This run uses the ASAP7 PDK with modified .lib files. The gates' delay, capacitance and power values were changed, so the results differ from those of the original ASAP7. The other PDK files (.lef, .gds, wire RC) are unchanged.

$ cat config.mk
export PLATFORM = asap7
export DESIGN_NAME = el2_dec_gpr_mp
export DESIGN_NICKNAME = d
export VERILOG_FILES = /design/src/rtl/el2_dec_gpr_mp.sv
export SDC_FILE = /design/constraint.sdc
export NUM_CORES = 2
export LEC_CHECK = 0
export ABC_AREA = 1
export BUFFER_PORTS_ARGS = -buffer_cell BUFx2_ASAP7_75t_R
export CAP_MARGIN = 20
export CORE_UTILIZATION = 23
export CORNER = TC
export CTS_BUF_LIST = BUFx16f_ASAP7_75t_R
export DETAILED_ROUTE_END_ITERATION = 10
export GPL_ROUTABILITY_DRIVEN = 1
export PLACE_DENSITY = 0.45
export SYNTH_ARGS = -nofsm -noshare
export SYNTH_HDL_FRONTEND = slang
export SYNTH_SLANG_ARGS = --single-unit
export TC_NLDM_LIB_FILES = /design/modified/asap7sc7p5t_AO_RVT_TT_nldm_211120.lib /design/modified/asap7sc7p5t_INVBUF_RVT_TT_nldm_220122.lib /design/modified/asap7sc7p5t_OA_RVT_TT_nldm_211120.lib /design/modified/asap7sc7p5t_SIMPLE_RVT_TT_nldm_211120.lib /design/modified/asap7sc7p5t_SEQ_RVT_TT_nldm_220123.lib
$ cat constraint.sdc
# times in ps, capacitances in fF
create_clock -name clk -period 2730 [get_ports clk]
set_input_delay 136.5 -clock clk [delete_from_list [all_inputs] [get_ports clk]]
set_output_delay 136.5 -clock clk [all_outputs]
set_load 2 [all_outputs]
$ cat src/rtl/el2_dec_gpr_mp.sv
// Multi-port integer register file with write priority, collision status and pending scoreboard.
// Optional same-cycle write forwarding on read ports: define GPR_BYPASS_EN.
module el2_dec_gpr_mp #(
    parameter int DW       = 32,
    parameter int NREG     = 32,
    parameter int NRD      = 2,
    parameter int NWR      = 3,
    parameter int ZERO_REG = 1
) (
    input  logic                         clk,
    input  logic                         rst,
    input  logic [NRD*$clog2(NREG)-1:0]  raddr,
    output logic [NRD*DW-1:0]            rd,
    output logic [NRD-1:0]               rbusy,
    input  logic [NWR-1:0]               wen,
    input  logic [NWR*$clog2(NREG)-1:0]  waddr,
    input  logic [NWR*DW-1:0]            wd,
    input  logic                         iss_vld,
    input  logic [$clog2(NREG)-1:0]      iss_addr,
    input  logic                         coll_clr,
    output logic                         coll_pulse,
    output logic                         coll_sticky,
    output logic [$clog2(NREG):0]        pend_cnt,
    input  logic                         scan_mode
);
    localparam int   AW = $clog2(NREG);
    localparam logic ZR = (ZERO_REG != 0);

    logic [DW-1:0]   rf_q [NREG];
    logic [DW-1:0]   wdat [NREG];
    logic [NREG-1:0] we;
    logic [NREG-1:0] pend_q, pend_d;
    logic [NWR-1:0]  wvld;
    logic            coll;
    logic            coll_pulse_q, coll_sticky_q, coll_sticky_d;
    logic [AW:0]     pend_cnt_q, pend_cnt_d;

    // No clock-gating cells are instantiated here; per-register enables gate the flops.
    logic unused_scan;
    assign unused_scan = scan_mode;

    always_comb begin
        wvld = '0;
        for (int j = 0; j < NWR; j++)
            wvld[j] = wen[j] && !(ZR && waddr[j*AW +: AW] == '0);
    end

    // Descending scan so the lowest-index port is the last to assign and wins.
    always_comb begin
        we = '0;
        for (int r = 0; r < NREG; r++) begin
            wdat[r] = '0;
            for (int j = NWR - 1; j >= 0; j--) begin
                if (wvld[j] && waddr[j*AW +: AW] == AW'(r)) begin
                    we[r]   = 1'b1;
                    wdat[r] = wd[j*DW +: DW];
                end
            end
        end
    end

    always_comb begin
        coll = 1'b0;
        for (int j = 0; j < NWR; j++)
            for (int k = j + 1; k < NWR; k++)
                if (wvld[j] && wvld[k] &&
                    waddr[j*AW +: AW] == waddr[k*AW +: AW])
                    coll = 1'b1;
    end

    always_comb begin
        pend_d     = '0;
        pend_cnt_d = '0;
        for (int r = 0; r < NREG; r++) begin
            pend_d[r] = (iss_vld && iss_addr == AW'(r) && !(ZR && r == 0))
                      || (pend_q[r] && !we[r]);
            pend_cnt_d = pend_cnt_d + {{AW{1'b0}}, pend_d[r]};
        end
    end

    assign coll_sticky_d = coll || (coll_sticky_q && !coll_clr);

    for (genvar r = 0; r < NREG; r++) begin : g_rf
        always_ff @(posedge clk or posedge rst) begin
            if (rst)
                rf_q[r] <= '0;
            else if (we[r])
                rf_q[r] <= wdat[r];
        end
    end

    always_ff @(posedge clk or posedge rst) begin
        if (rst) begin
            pend_q        <= '0;
            pend_cnt_q    <= '0;
            coll_pulse_q  <= 1'b0;
            coll_sticky_q <= 1'b0;
        end else begin
            pend_q        <= pend_d;
            pend_cnt_q    <= pend_cnt_d;
            coll_pulse_q  <= coll;
            coll_sticky_q <= coll_sticky_d;
        end
    end

    always_comb begin
        rd    = '0;
        rbusy = '0;
        for (int i = 0; i < NRD; i++) begin
            logic [AW-1:0] a;
            logic [DW-1:0] rdata;
            logic          busy;
            a     = raddr[i*AW +: AW];
            rdata = (ZR && a == '0) ? '0 : rf_q[a];
            busy  = pend_q[a];
`ifdef GPR_BYPASS_EN
            for (int j = NWR - 1; j >= 0; j--) begin
                if (wvld[j] && waddr[j*AW +: AW] == a) begin
                    rdata = wd[j*DW +: DW];
                    busy  = 1'b0;
                end
            end
`endif
            rd[i*DW +: DW] = rdata;
            rbusy[i]       = busy;
        end
    end

    assign coll_pulse  = coll_pulse_q;
    assign coll_sticky = coll_sticky_q;
    assign pend_cnt    = pend_cnt_q;

endmodule

$ cat asap7_excerpts/config.mk
# Excerpt of asap7/config.mk
# The design's config.mk overrides what is set with ?=.
export DONT_USE_CELLS          = *x1p*_ASAP7* *xp*_ASAP7*
export DONT_USE_CELLS          += SDF* ICG*
export PLACE_DENSITY ?= 0.60
export MIN_ROUTING_LAYER       ?= M2
export MIN_CLK_ROUTING_LAYER   ?= M4
export MAX_ROUTING_LAYER       ?= M7
$ cat asap7_excerpts/tech.lef
# Excerpt of asap7/lef/asap7_tech_1x_201209.lef
LAYER M2
  TYPE ROUTING ;
  DIRECTION HORIZONTAL ;
  WIDTH 0.018 ;
  PITCH 0.045 0.036 ;
END M2
LAYER M3
  TYPE ROUTING ;
  DIRECTION VERTICAL ;
  PITCH 0.036 ;
  WIDTH 0.018 ;
END M3
LAYER M4
  TYPE ROUTING ;
  DIRECTION HORIZONTAL ;
  PITCH 0.048 ;
  WIDTH 0.024 ;
END M4
LAYER M5
  TYPE ROUTING ;
  DIRECTION VERTICAL ;
  PITCH 0.048 ;
  WIDTH 0.024 ;
END M5
LAYER M6
  TYPE ROUTING ;
  DIRECTION HORIZONTAL ;
  PITCH 0.064 ;
  WIDTH 0.032 ;
END M6
LAYER M7
  TYPE ROUTING ;
  DIRECTION VERTICAL ;
  PITCH 0.064 ;
  WIDTH 0.032 ;
  TYPE ROUTING ;
  DIRECTION VERTICAL ;
END M7
# Excerpt of asap7/lef/asap7sc7p5t_28_R_1x_220121a.lef
SITE asap7sc7p5t
  CLASS CORE ;
  SIZE 0.054 BY 0.270 ;
END asap7sc7p5t
$ cat asap7_excerpts/setRC.tcl
# Excerpt of asap7/setRC.tcl
# Resistance in kohm and capacitance in fF, per um of wire. Final timing uses extracted values instead.
set_layer_rc -layer M2 -resistance 4.62311E-02 -capacitance 1.84542E-01
set_layer_rc -layer M3 -resistance 3.63251E-02 -capacitance 1.53955E-01
set_layer_rc -layer M4 -resistance 2.03083E-02 -capacitance 1.89434E-01
set_layer_rc -layer M5 -resistance 1.93005E-02 -capacitance 1.71593E-01
set_layer_rc -layer M6 -resistance 1.18619E-02 -capacitance 1.76146E-01
set_layer_rc -layer M7 -resistance 1.25311E-02 -capacitance 1.47030E-01
set_wire_rc -signal -resistance 3.23151E-02 -capacitance 1.73323E-01
set_wire_rc -clock -resistance 5.13971E-02 -capacitance 1.44549E-01
$ cat asap7_excerpts/modified/cells.lib
/* modified .lib (not the original values) */
/* An excerpt, not the whole library; the values are the modified ones that the flow read. Cells:
   for some kinds of gate, the type with the most instances after synthesis. Some cells of the worst
   setup path after synthesis are included. Delay tables are given for some arcs of that path, cut
   to the rows and columns near its slews and loads. Further tables are examples, with their first
   few index points only. Units and nominal conditions, the same in each file, are given once. Other
   cells, attributes and tables are omitted. */
/* /design/modified/asap7sc7p5t_AO_RVT_TT_nldm_211120.lib (modified) */
library (asap7sc7p5t_AO_RVT_TT_nldm_211120) {
  delay_model : table_lookup;
  capacitive_load_unit (1,ff);
  leakage_power_unit : "1pW";
  time_unit : "1ps";
  voltage_unit : "1V";
  nom_voltage : 0.7;
  lu_table_template (delay_template_7x7_x1) {
    variable_1 : input_net_transition;
    variable_2 : total_output_net_capacitance;
  }
  cell (AO21x1_ASAP7_75t_R) {
    area : 0.08748;
    leakage_power () {
      value : 172.293;
    }
    pin (Y) {
      direction : output;
      function : "(A1 * A2) + (B)";
    }
    pin (A1) {
      direction : input;
      capacitance : 0.544905;
    }
    pin (A2) {
      direction : input;
      capacitance : 0.55862;
    }
    pin (B) {
      direction : input;
      capacitance : 0.559322;
    }
  }
  cell (AOI21x1_ASAP7_75t_R) {
    area : 0.11664;
    pin (Y) {
      direction : output;
      function : "(!A1 * !B) + (!A2 * !B)";
      timing () {
        related_pin : "A1";
        timing_sense : negative_unate;
        timing_type : combinational;
        cell_fall (delay_template_7x7_x1) {
          index_1 ("10, 20, 40");
          index_2 ("1.44, 2.88, 5.76");
          values ( \
            "10.5114, 14.2718, 21.6752", \
            "13.3887, 17.2985, 24.6291", \
            "17.4439, 22.5508, 30.8063" \
          );
        }
      }
    }
    pin (A1) {
      direction : input;
      capacitance : 1.09027;
    }
    pin (A2) {
      direction : input;
      capacitance : 0.944023;
    }
    pin (B) {
      direction : input;
      capacitance : 1.11168;
    }
  }
}
/* /design/modified/asap7sc7p5t_INVBUF_RVT_TT_nldm_220122.lib (modified) */
library (asap7sc7p5t_INVBUF_RVT_TT_nldm_211120) {
  lu_table_template (delay_template_7x7_x1) {
    variable_1 : input_net_transition;
    variable_2 : total_output_net_capacitance;
  }
  cell (BUFx2_ASAP7_75t_R) {
    area : 0.0729;
    leakage_power () {
      value : 148.704;
    }
    pin (Y) {
      direction : output;
      function : "A";
      timing () {
        related_pin : "A";
        timing_sense : positive_unate;
        timing_type : combinational;
        cell_rise (delay_template_7x7_x1) {
          index_1 ("5, 10");
          index_2 ("1.44, 2.88");
          values ( \
            "12.8543, 15.371", \
            "14.2036, 16.6675" \
          );
        }
      }
    }
    pin (A) {
      direction : input;
      capacitance : 0.512908;
    }
  }
  cell (INVx1_ASAP7_75t_R) {
    area : 0.04374;
    leakage_power () {
      value : 71.1107;
    }
    pin (Y) {
      direction : output;
      function : "!A";
    }
    pin (A) {
      direction : input;
      capacitance : 0.446348;
    }
  }
  cell (INVx2_ASAP7_75t_R) {
    area : 0.05832;
    pin (Y) {
      direction : output;
      function : "!A";
      timing () {
        related_pin : "A";
        timing_sense : negative_unate;
        timing_type : combinational;
        cell_fall (delay_template_7x7_x1) {
          index_1 ("20, 40, 80");
          index_2 ("1.44, 2.88");
          values ( \
            "6.52466, 8.82463", \
            "8.56786, 11.7468", \
            "11.1788, 15.5761" \
          );
        }
      }
    }
    pin (A) {
      direction : input;
      capacitance : 0.858823;
    }
  }
}
/* /design/modified/asap7sc7p5t_OA_RVT_TT_nldm_211120.lib (modified) */
library (asap7sc7p5t_OA_RVT_TT_nldm_211120) {
  lu_table_template (delay_template_7x7_x1) {
    variable_1 : input_net_transition;
    variable_2 : total_output_net_capacitance;
  }
  power_lut_template (power_template_7x7_x1) {
    variable_1 : input_transition_time;
    variable_2 : total_output_net_capacitance;
  }
  cell (OA21x2_ASAP7_75t_R) {
    area : 0.10206;
    leakage_power () {
      value : 177.822;
    }
    pin (Y) {
      direction : output;
      function : "(A1 * B) + (A2 * B)";
      timing () {
        related_pin : "A1";
        timing_sense : positive_unate;
        timing_type : combinational;
        cell_fall (delay_template_7x7_x1) {
          index_1 ("10, 20");
          index_2 ("1.44, 2.88");
          values ( \
            "26.6238, 30.3092", \
            "29.2988, 32.9799" \
          );
        }
      }
      internal_power () {
        related_pin : "B";
        when : "(!A1 * A2)";
        rise_power (power_template_7x7_x1) {
          index_1 ("5, 10");
          index_2 ("1.44, 2.88, 5.76");
          values ( \
            "0.317519, 0.332863, 0.348431", \
            "0.31075, 0.325631, 0.341597" \
          );
        }
      }
    }
    pin (A1) {
      direction : input;
      capacitance : 0.449294;
    }
    pin (A2) {
      direction : input;
      capacitance : 0.473762;
    }
    pin (B) {
      direction : input;
      capacitance : 0.46385;
    }
  }
}
/* /design/modified/asap7sc7p5t_SIMPLE_RVT_TT_nldm_211120.lib (modified) */
library (asap7sc7p5t_SIMPLE_RVT_TT_nldm_211120) {
  lu_table_template (delay_template_7x7_x1) {
    variable_1 : input_net_transition;
    variable_2 : total_output_net_capacitance;
  }
  power_lut_template (power_template_7x7_x1) {
    variable_1 : input_transition_time;
    variable_2 : total_output_net_capacitance;
  }
  cell (AND3x1_ASAP7_75t_R) {
    area : 0.08748;
    leakage_power () {
      value : 100.76;
    }
    pin (Y) {
      direction : output;
      function : "(A * B * C)";
      timing () {
        related_pin : "B";
        timing_sense : positive_unate;
        timing_type : combinational;
        cell_rise (delay_template_7x7_x1) {
          index_1 ("10, 20");
          index_2 ("0.72, 1.44");
          values ( \
            "21.2081, 24.4985", \
            "23.1985, 26.47" \
          );
        }
      }
    }
    pin (A) {
      direction : input;
      capacitance : 0.442316;
    }
    pin (B) {
      direction : input;
      capacitance : 0.414761;
    }
    pin (C) {
      direction : input;
      capacitance : 0.414217;
    }
  }
  cell (FAx1_ASAP7_75t_R) {
    area : 0.20412;
    leakage_power () {
      value : 252.505;
    }
    pin (CON) {
      direction : output;
      function : "(!A * !B) + (!A * !CI) + (!B * !CI)";
    }
    pin (SN) {
      direction : output;
      function : "(A * B * !CI) + (A * !B * CI) + (!A * B * CI) + (!A * !B * !CI)";
      timing () {
        related_pin : "B";
        timing_sense : non_unate;
        timing_type : combinational;
        cell_fall (delay_template_7x7_x1) {
          index_1 ("10, 20");
          index_2 ("0.72, 1.44");
          values ( \
            "35.1378, 47.7875", \
            "37.8592, 50.6955" \
          );
        }
      }
    }
    pin (A) {
      direction : input;
      capacitance : 1.77215;
    }
    pin (B) {
      direction : input;
      capacitance : 1.93681;
    }
    pin (CI) {
      direction : input;
      capacitance : 1.44963;
    }
  }
  cell (NAND2x1_ASAP7_75t_R) {
    area : 0.08748;
    leakage_power () {
      value : 117.694;
    }
    pin (Y) {
      direction : output;
      function : "(!A) + (!B)";
    }
    pin (A) {
      direction : input;
      capacitance : 0.732735;
    }
    pin (B) {
      direction : input;
      capacitance : 0.732845;
    }
  }
  cell (NAND2x2_ASAP7_75t_R) {
    area : 0.1458;
    pin (Y) {
      direction : output;
      function : "(!A) + (!B)";
      timing () {
        related_pin : "B";
        timing_sense : negative_unate;
        timing_type : combinational;
        cell_rise (delay_template_7x7_x1) {
          index_1 ("20, 40");
          index_2 ("2.88, 5.76, 11.52");
          values ( \
            "18.2728, 24.6255, 37.0959", \
            "24.4581, 32.4887, 45.3727" \
          );
        }
      }
    }
    pin (A) {
      direction : input;
      capacitance : 1.42232;
    }
    pin (B) {
      direction : input;
      capacitance : 1.50924;
    }
  }
  cell (NOR2x1_ASAP7_75t_R) {
    area : 0.08748;
    leakage_power () {
      value : 63.1884;
    }
    pin (Y) {
      direction : output;
      function : "(!A * !B)";
      timing () {
        related_pin : "A";
        timing_sense : negative_unate;
        timing_type : combinational;
        cell_rise (delay_template_7x7_x1) {
          index_1 ("10, 20, 40, 80");
          index_2 ("1.44, 2.88");
          values ( \
            "8.77451, 12.3558", \
            "10.5189, 14.1194", \
            "12.9858, 17.2311", \
            "16.3754, 21.7148" \
          );
        }
      }
      internal_power () {
        related_pin : "B";
        rise_power (power_template_7x7_x1) {
          index_1 ("5, 10");
          index_2 ("0.72, 1.44, 2.88");
          values ( \
            "0.230362, 0.234877, 0.238121", \
            "0.223058, 0.230005, 0.231932" \
          );
        }
      }
    }
    pin (A) {
      direction : input;
      capacitance : 1.02139;
    }
    pin (B) {
      direction : input;
      capacitance : 1.03752;
    }
  }
  cell (OR4x1_ASAP7_75t_R) {
    area : 0.10206;
    leakage_power () {
      value : 88.8269;
    }
    pin (Y) {
      direction : output;
      function : "(A) + (B) + (C) + (D)";
      timing () {
        related_pin : "A";
        timing_sense : positive_unate;
        timing_type : combinational;
        cell_rise (delay_template_7x7_x1) {
          index_1 ("5, 10");
          index_2 ("0.72, 1.44, 2.88");
          values ( \
            "15.251, 18.7153, 25.2953", \
            "17.1663, 20.6141, 27.2002" \
          );
        }
      }
    }
    pin (A) {
      direction : input;
      capacitance : 0.637907;
    }
    pin (B) {
      direction : input;
      capacitance : 0.590485;
    }
    pin (C) {
      direction : input;
      capacitance : 0.586121;
    }
    pin (D) {
      direction : input;
      capacitance : 0.606938;
    }
  }
  cell (TIEHIx1_ASAP7_75t_R) {
    area : 0.04374;
    leakage_power () {
      value : 0.73654;
    }
    pin (H) {
      direction : output;
      function : "1";
    }
  }
  cell (XNOR2x2_ASAP7_75t_R) {
    area : 0.16038;
    leakage_power () {
      value : 350.075;
    }
    pin (Y) {
      direction : output;
      function : "(A * B) + (!A * !B)";
      timing () {
        related_pin : "A";
        timing_sense : positive_unate;
        timing_type : combinational;
        when : "B";
        cell_rise (delay_template_7x7_x1) {
          index_1 ("5, 10, 20");
          index_2 ("1.44, 2.88");
          values ( \
            "15.4174, 18.0193", \
            "16.2303, 18.8319", \
            "17.8131, 20.4061" \
          );
        }
      }
    }
    pin (A) {
      direction : input;
      capacitance : 1.01156;
    }
    pin (B) {
      direction : input;
      capacitance : 0.977962;
    }
  }
}
/* /design/modified/asap7sc7p5t_SEQ_RVT_TT_nldm_220123.lib (modified) */
library (asap7sc7p5t_SEQ_RVT_TT_nldm_220123) {
  lu_table_template (delay_template_7x7) {
    variable_1 : input_net_transition;
    variable_2 : total_output_net_capacitance;
  }
  power_lut_template (passive_power_template_7x1) {
    variable_1 : input_transition_time;
  }
  cell (DFFASRHQNx1_ASAP7_75t_R) {
    area : 0.37908;
    leakage_power () {
      value : 230.844;
    }
    pin (QN) {
      direction : output;
      function : "IQN";
      timing () {
        related_pin : "CLK";
        timing_sense : non_unate;
        timing_type : rising_edge;
        cell_rise (delay_template_7x7) {
          index_1 ("5, 10");
          index_2 ("0.72, 1.44, 2.88");
          values ( \
            "46.1574, 50.8253, 58.5014", \
            "47.7096, 52.376, 60.0574" \
          );
        }
      }
    }
    pin (CLK) {
      direction : input;
      capacitance : 0.499931;
      internal_power () {
        when : "(!D * !RESETN * !SETN * !QN)";
        rise_power (passive_power_template_7x1) {
          index_1 ("5, 10, 20");
          values ( \
            "0.400521, 0.396162, 0.388842" \
          );
        }
      }
    }
    pin (D) {
      direction : input;
      capacitance : 0.606613;
    }
    pin (RESETN) {
      direction : input;
      capacitance : 0.798973;
    }
    pin (SETN) {
      direction : input;
      capacitance : 1.16581;
    }
    ff (IQN,IQNN) {
      clear : "!SETN";
      clocked_on : "CLK";
      next_state : "!D";
      preset : "!RESETN";
    }
  }
}
The following results are with the modified .lib, not the original.
# After elaboration in Yosys (flattened, before gate mapping)
# Cells that the tools add are included.
# classes
shifts	0
multipliers	0
n_mux	207
order_cmp	4
addsub	31
n_reduce_logical	242
div_mod_pow	0
n_eq_ne	127
n_bitwise	2
# op_table
cell	n
$mux W32	102
$bmux W32 S5	2
$eq A5 B5 Y1 const B	64
$logic_and A1 B1 Y1	169
$eq A5 B4 Y1 const B	32
$add A6 B1 Y6	26
$mux W1	101
$eq A5 B3 Y1 const B	16
$eq A5 B2 Y1 const B	8
$logic_not A1 Y1	36
$logic_or A1 B1 Y1	32
$logic_not A5 Y1	5
$eq A5 B1 Y1 const B	4
$eq A5 B5 Y1	3
$ge A6 B6 Y1 const B	2
$lt A5 B6 Y1 const B	2
$not A5 Y6	2
$bmux W1 S5	2
$add A5 B1 Y6	1
$add A4 B1 Y5	1
$add A3 B1 Y4	1
$add A2 B1 Y3	1
$add A1 B1 Y2	1
# totals
out_inout_bits	74
rom_bits	0
register_bits	1064
ramBits	0
mem_count	0
word_cells	649
input_bits	134
latch_bits	0

# Longest topological paths before layout
# logic_depth
depth_word	41
mapped_depth	32
mapped_depth_nobuf	30

# Worst setup path before layout
# No wires, ideal clock.
# synth_timing
path_kind	in2reg
start	input waddr[1]
end	register pend_cnt_q[5], in the netlist pend_cnt[5]
n_path_buf	4
path_stages	31
slack_ps	1991.1
arrival_ps	722.4
setup_ps	16.4
cell_sequence	BUFx4f > NOR2x2 > AOI21x1 > NAND2x2 > BUFx6f > NOR2x1 > NOR2x1 > INVx1 > NOR2x1 > INVx2 > BUFx3 > OA21x2 > INVx1 > FAx1 > INVx1 > FAx1 > INVx1 > FAx1 > INVx1 > FAx1 > INVx1 > FAx1 > INVx1 > FAx1 > NOR2x1 > FAx1 > INVx1 > FAx1 > INVx1 > AND3x1 > BUFx2
# synth_via
elab_cells_between_ends	224
cone_classes	add/sub (31); eq/ne (31); mux (32); reduce/logical (130)
# synth_rtl
element	line	text
start: declaration	16	input logic [NWR*$clog2(NREG)-1:0] waddr,
$logic_not A5 Y1	45	wvld[j] = wen[j] && !(ZR && waddr[j*AW +: AW] == '0);
$logic_not A1 Y1	45	
$logic_and A1 B1 Y1	45	
$logic_and A1 B1 Y1 *	54	if (wvld[j] && waddr[j*AW +: AW] == AW'(r)) begin
$mux W1 *	54	
$logic_not A1 Y1 *	76	|| (pend_q[r] && !we[r]);
$logic_and A1 B1 Y1 *	76	
$logic_or A1 B1 Y1 *	76	
via pend_d[9]	32	logic [NREG-1:0] pend_q, pend_d;
$add A6 B1 Y6 * (23 in a row)	77	pend_cnt_d = pend_cnt_d + {{AW{1'b0}}, pend_d[r]};
via pend_cnt_d[5]	36	logic [AW:0] pend_cnt_q, pend_cnt_d;
end signal: assignment	100	pend_cnt_q <= pend_cnt_d;
end: declaration	36	
# The timed path passes the listed nets; every way through them passes the cells marked *.
# A chain may end at the register's enable or synchronous reset.

# Final worst setup path
# layout_timing
start	input waddr[4]
end	register pend_cnt_q[3], in the netlist pend_cnt[3]
# layout_via
elab_cells_between_ends	224
cone_classes	add/sub (31); eq/ne (31); mux (32); reduce/logical (130)
# layout_rtl
element	line
$logic_not A5 Y1	45
$logic_not A1 Y1	45
$logic_and A1 B1 Y1	45
$logic_and A1 B1 Y1 *	54
$mux W1 *	54
$logic_not A1 Y1 *	76
$logic_and A1 B1 Y1 *	76
$logic_or A1 B1 Y1 *	76
via pend_d[17]	32
$add A6 B1 Y6 * (15 in a row)	77
via pend_cnt_d[3]	36
# Marked as above.

# The excerpt's cells in the synthesized netlist
# synth_cell_usage
cell_type	n	total_area_um2
NOR2x1	1248	109.175
AO21x1	1205	105.413
OA21x2	1135	115.838
INVx1	1091	47.720
DFFASRHQNx1	1031	390.831
BUFx2	993	72.390
AND3x1	513	44.877
OR4x1	228	23.270
AOI21x1	169	19.712
INVx2	43	2.508
NAND2x1	37	3.237
FAx1	24	4.899
XNOR2x2	13	2.085
NAND2x2	2	0.292
TIEHIx1	1	0.044
other types (32)	2187	318.850
all cells	9920	1261.141

# Worst setup path after synthesis, arc by arc
# No wires, ideal clock.
# synth_launch
path_kind	in2reg
port_arrival_ps	136.5
# synth_arcs
cell_type	arc	edges	input_transition_ps	fanout	load_cap_fF	arc_delay_ps	t_out_ps
BUFx4f	A -> Y	fall -> fall	0.0	7	6.60	14.7	151.2
NOR2x2	A -> Y	fall -> rise	11.8	4	3.28	9.5	160.7
AOI21x1	A1 -> Y	rise -> fall	12.3	4	3.41	16.3	177.1
NAND2x2	B -> Y	fall -> rise	24.0	4	4.16	22.5	199.5
BUFx6f	A -> Y	rise -> rise	27.1	10	13.35	22.1	221.6
NOR2x1	B -> Y	rise -> fall	18.1	2	1.63	9.4	231.0
NOR2x1	A -> Y	fall -> rise	12.7	5	2.43	11.7	242.7
INVx1	A -> Y	rise -> fall	16.4	2	1.59	8.7	251.3
NOR2x1	B -> Y	fall -> rise	9.9	7	3.64	13.4	264.8
INVx2	A -> Y	rise -> fall	23.1	5	2.49	8.6	273.4
BUFx3	A -> Y	fall -> fall	9.3	10	6.82	19.0	292.3
OA21x2	A1 -> Y	fall -> fall	14.8	1	0.45	25.4	317.7
(+9 left out)	n/a	n/a	n/a	n/a	n/a	n/a	n/a
FAx1	B -> SN	rise -> fall	14.7	1	0.45	31.6	505.6
INVx1	A -> Y	fall -> rise	19.8	1	1.94	11.7	517.3
FAx1	B -> SN	rise -> fall	14.7	1	0.45	31.6	548.9
INVx1	A -> Y	fall -> rise	19.8	1	1.45	10.3	559.2
FAx1	CI -> SN	rise -> fall	12.1	2	2.02	58.4	617.6
NOR2x1	A -> Y	fall -> rise	44.4	1	1.77	14.4	632.0
FAx1	A -> CON	rise -> fall	15.6	2	1.54	20.6	652.6
INVx1	A -> Y	fall -> rise	30.1	1	1.45	12.3	664.9
FAx1	CI -> CON	rise -> fall	14.1	1	0.45	14.2	679.0
INVx1	A -> Y	fall -> rise	18.8	2	1.43	10.0	689.1
AND3x1	B -> Y	rise -> rise	11.8	1	0.51	20.6	709.7
BUFx2	A -> Y	rise -> rise	9.8	1	0.61	12.7	722.4
# synth_path_end
arrival_ps	722.4
required_ps	2713.6
slack_ps	1991.1

The following results are with the modified .lib, not the original.
==> flow_summary.json <==
{
  "cts_tree": "done",
  "max_freq_ghz": 1.052,
  "pin_count": 208,
  "post-route-min-period_ps": 950.3,
  "die_w_microns": 76.05,
  "cts_resized": 0,
  "hold_violations": 0,
  "p_per_area_nw_per_um2": 1728,
  "dr_wl_m3_mm": 30.40,
  "rsz0062_at_grt": "false",
  "grtUsageTotal_pct": 12.82,
  "cts-root-buf": "BUFx16f",
  "worstMarginPinSlew_ps": 344.0,
  "grt_pass1_vias": 91650,
  "synth_area_leaders": "DFFASRHQNx1 31%, OA21x2 9.2%, NOR2x1 8.7%",
  "power_switching_mw": 0.7111,
  "fp.dieH_microns": 76.05,
  "endpoint_kind": "flip-flop",
  "nNetsFinal": 10560,
  "tns_ps": 0,
  "p_leak_nw": 975.6,
  "crit_type": "input pin to flip-flop",
  "grt_pass1_wl_mm": 82.71,
  "cts_buffers": 77,
  "crit_required_ps": 2793,
  "yosysWarningCount": 1,
  "drt-pass1-iter-count": 6,
  "syn2layout_area_growth_pct": 4.526,
  "p_clk_share_pct": 22.0,
  "max_cap_violations": 0,
  "port_buffers": 206,
  "vias_per_cell": 10.48,
  "wl_mm": 65.26,
  "internal_power_mw": 1.566,
  "first_iter_violations": 2644,
  "ys_ff_latch": 1031,
  "synth_top_area_cell": "DFFASRHQNx1",
  "p_seq_share_pct": 43.0,
  "overflow": 0,
  "synthArstFlopShare_pct": 100.0,
  "ant_nets": 0,
  "cpMostUsedCell": "INVx1",
  "syn-instance-count": 9920,
  "synth_area_sq_um": 1261,
  "synth_cell_type_count": 47,
  "max_slew_margin_pct": -7.510,
  "crit_slowest_cell": "INVx1",
  "route.detailed.drc": 0,
  "post-route-period-util_pct": 34.81,
  "worst_hold_slack_ps": 49.99,
  "grt_max_degree": 136,
  "clock_skew_ps": 4.907,
  "p_sw_share_pct": 31.22,
  "setup_viol_count_final": 0,
  "syn_avg_cell_area_sq_um": 0.1271,
  "outcome": "complete, but fails checks",
  "clk_pin_slew_worst_paths_ps": 14,
  "combPwrFrac_pct": 35.0,
  "synth_top_cell_area_share_pct": 30.99,
  "cp-start-kind": "input pin",
  "h-tree-depth": 3,
  "place.gp.congestion": 0.6249,
  "core_sq_um": 5453,
  "pre_cts_ws_ps": 1723,
  "slew_viol_final": 33,
  "drive_above_1_share_pct": 20.80,
  "rows": 273,
  "initial_core_util_pct": 23.13,
  "violations": "max-slew violations",
  "routedLengthm2_mm": 22.57,
  "utilization_pct": 24.17,
  "synth-seq-area-share_pct": 30.99,
  "vias": 118200,
  "fin_ws_ps": 1780,
  "die-area_sq_um": 5783,
  "dp_hpwl_mm": 40.64,
  "ys.flop_type": "DFFASRHQNx1",
  "clk_latency_ps": 86,
  "post-cts-setup-buffer-count": 0,
  "clkSinkCount": 1031,
  "hold_buffers": 0,
  "antenna_cells": 0,
  "critPathMaxFanout": 46,
  "vdd_drop_max_mv": 2.122,
  "wl_m4_mm": 9.955,
  "crit_arrival_ps": 1013,
  "hp-class": "flip-flop to flip-flop",
  "wl_per_cell_microns": 5.787,
  "cts_buffer_depth": 4,
  "cp_slowest_stage_delay_ps": 90
}
-- state kept, by name, indices dropped and copies added, names as in the netlist --
register and count:
rf_q 992, pend_q 31, pend_cnt 6, coll_pulse 1, coll_sticky 1
-- logic make-up after synthesis --
| family | Yosys count | share of synthesized area [%] |
|---|---|---|
| AO/OA/AOI/OAI | 4320 | 41.17 |
| XOR/XNOR | 20 | 0.2543 |
| adder cells (fa/ha/maj) | 25 | 0.3989 |
| buffers and inverters | 2235 | 10.56 |
| flip-flops | 1031 | 30.99 |
| other | 1 | 0.003468 |
| AND/OR/NAND/NOR | 2288 | 16.62 |
-- critical path: cells and delay by family --
kind | cells | cell delay [ps]
and+or+nand+nor | 4 | 84
xor gates and xnor gates | 1 | 23
AOI/OAI and AO/OA | 1 | 37
buffers and inverters | 16 | 390
adders and majority gates | 8 | 293
-- cell usage in the layout (no fill, tap or decap), types with 233 or more instances in the layout --
| cell type | instances |
|---|---|
| AND3x1 | 513 |
| AO21x1 | 1205 |
| AOI221x1 | 368 |
| AOI22x1 | 582 |
| BUFx3 | 233 |
| DFFASRHQNx1 | 1031 |
| INVx1 | 1091 |
| NOR2x1 | 1248 |
| OA21x2 | 1135 |
| OAI21x1 | 294 |
| TIEHIx1 | 1031 |
-- synth_stat cells (3+ instances only) --
library cell	count
AOI22x1	582
OAI21x1	294
INVx4	4
AOI221x1	368
INVx3	5
XOR2x2	7
INVx1	1091
OA211x2	155
AO22x2	35
AOI211x1	96
BUFx4f	7
NOR2x2	37
NAND2x1	37
OA21x2	1135
BUFx2	993
INVx2	43
FAx1	24
AOI21x1	169
OR4x1	228
OA22x2	6
AND2x4	5
AND2x2	51
AND3x1	513
NOR2x1	1248
AO32x1	42
BUFx3	70
AND5x1	12
NAND3x1	3
AO21x1	1205
NOR3x1	37
AND4x1	12
AO221x1	26
OAI22x1	32
AO21x2	8
BUFx4	6
OR3x1	101
XNOR2x2	13
BUFx6f	15
OA221x2	69
DFFASRHQNx1	1031
AO22x1	98
-- area by class of cell --
type	count	area (sq um)
clock buffer	79	25.34
clock inverter	56	5.205
fill	24580	4135
inverter	1143	51.42
multi-input combinational	6653	737.1
sequential	1031	390.8
tap	821	23.94
tie	1031	45.10
timing repair buffer	463	39.31
-- per-stage QoR --
step | std cells | power, mW | area, sq um
final | 11280 | 2.278 | 1318
after global routing | 11280 | 2.322 | 1318
after CTS | 11280 | 2.262 | 1318
after floorplan | 10950 | 1.671 | 1306
after global placement | 11140 | 1.774 | 1288
after detailed placement | 11140 | 1.773 | 1288
-- power groups by stage --
stage	sequential [mW]	combinational, mW	clock [mW]
floorplan	0.986	0.686	0
global placement	0.986	0.788	0
detailed placement	0.986	0.787	0
CTS	0.976	0.789	0.497
global route	0.985	0.826	0.511
finish	0.979	0.798	0.500
-- path summary, 6_finish.rpt --
| check | from | cells after the start | slack [ps] | end |
|---|---|---|---|---|
| setup / recovery | waddr[4] | 30 | 1780 | pend_cnt[3]$_DFF_PP0_ |
| hold / removal | rf_q[815]$_DFFE_PP0P_ | 1 | 50 | rf_q[815]$_DFFE_PP0P_ |
| setup reg to reg | pend_q[9]$_DFF_PP0_ | 19 | 2183 | pend_cnt[3]$_DFF_PP0_ |
| hold reg to reg | rf_q[815]$_DFFE_PP0P_ | 1 | 50 | rf_q[815]$_DFFE_PP0P_ |
| max in group asynchronous | rst | 5 | 2330 | rf_q[97]$_DFFE_PP0P_ |
| min in group asynchronous | rst | 2 | 62 | rf_q[727]$_DFFE_PP0P_ |
-- routing by layer --
layer | track usage, % | vias up | share of wire [%]
M4 | 6.516 | 1274 | 15
M6 | 0.03606 | 10 | 0.075
M1 | - | 34970 | -
M7 | 0.04540 | - | 0.051
M5 | 2.731 | 52 | 3.5
M2 | 27.93 | 70090 | 35
M3 | 25.45 | 11820 | 47
(Power assumes the default switching activity.)
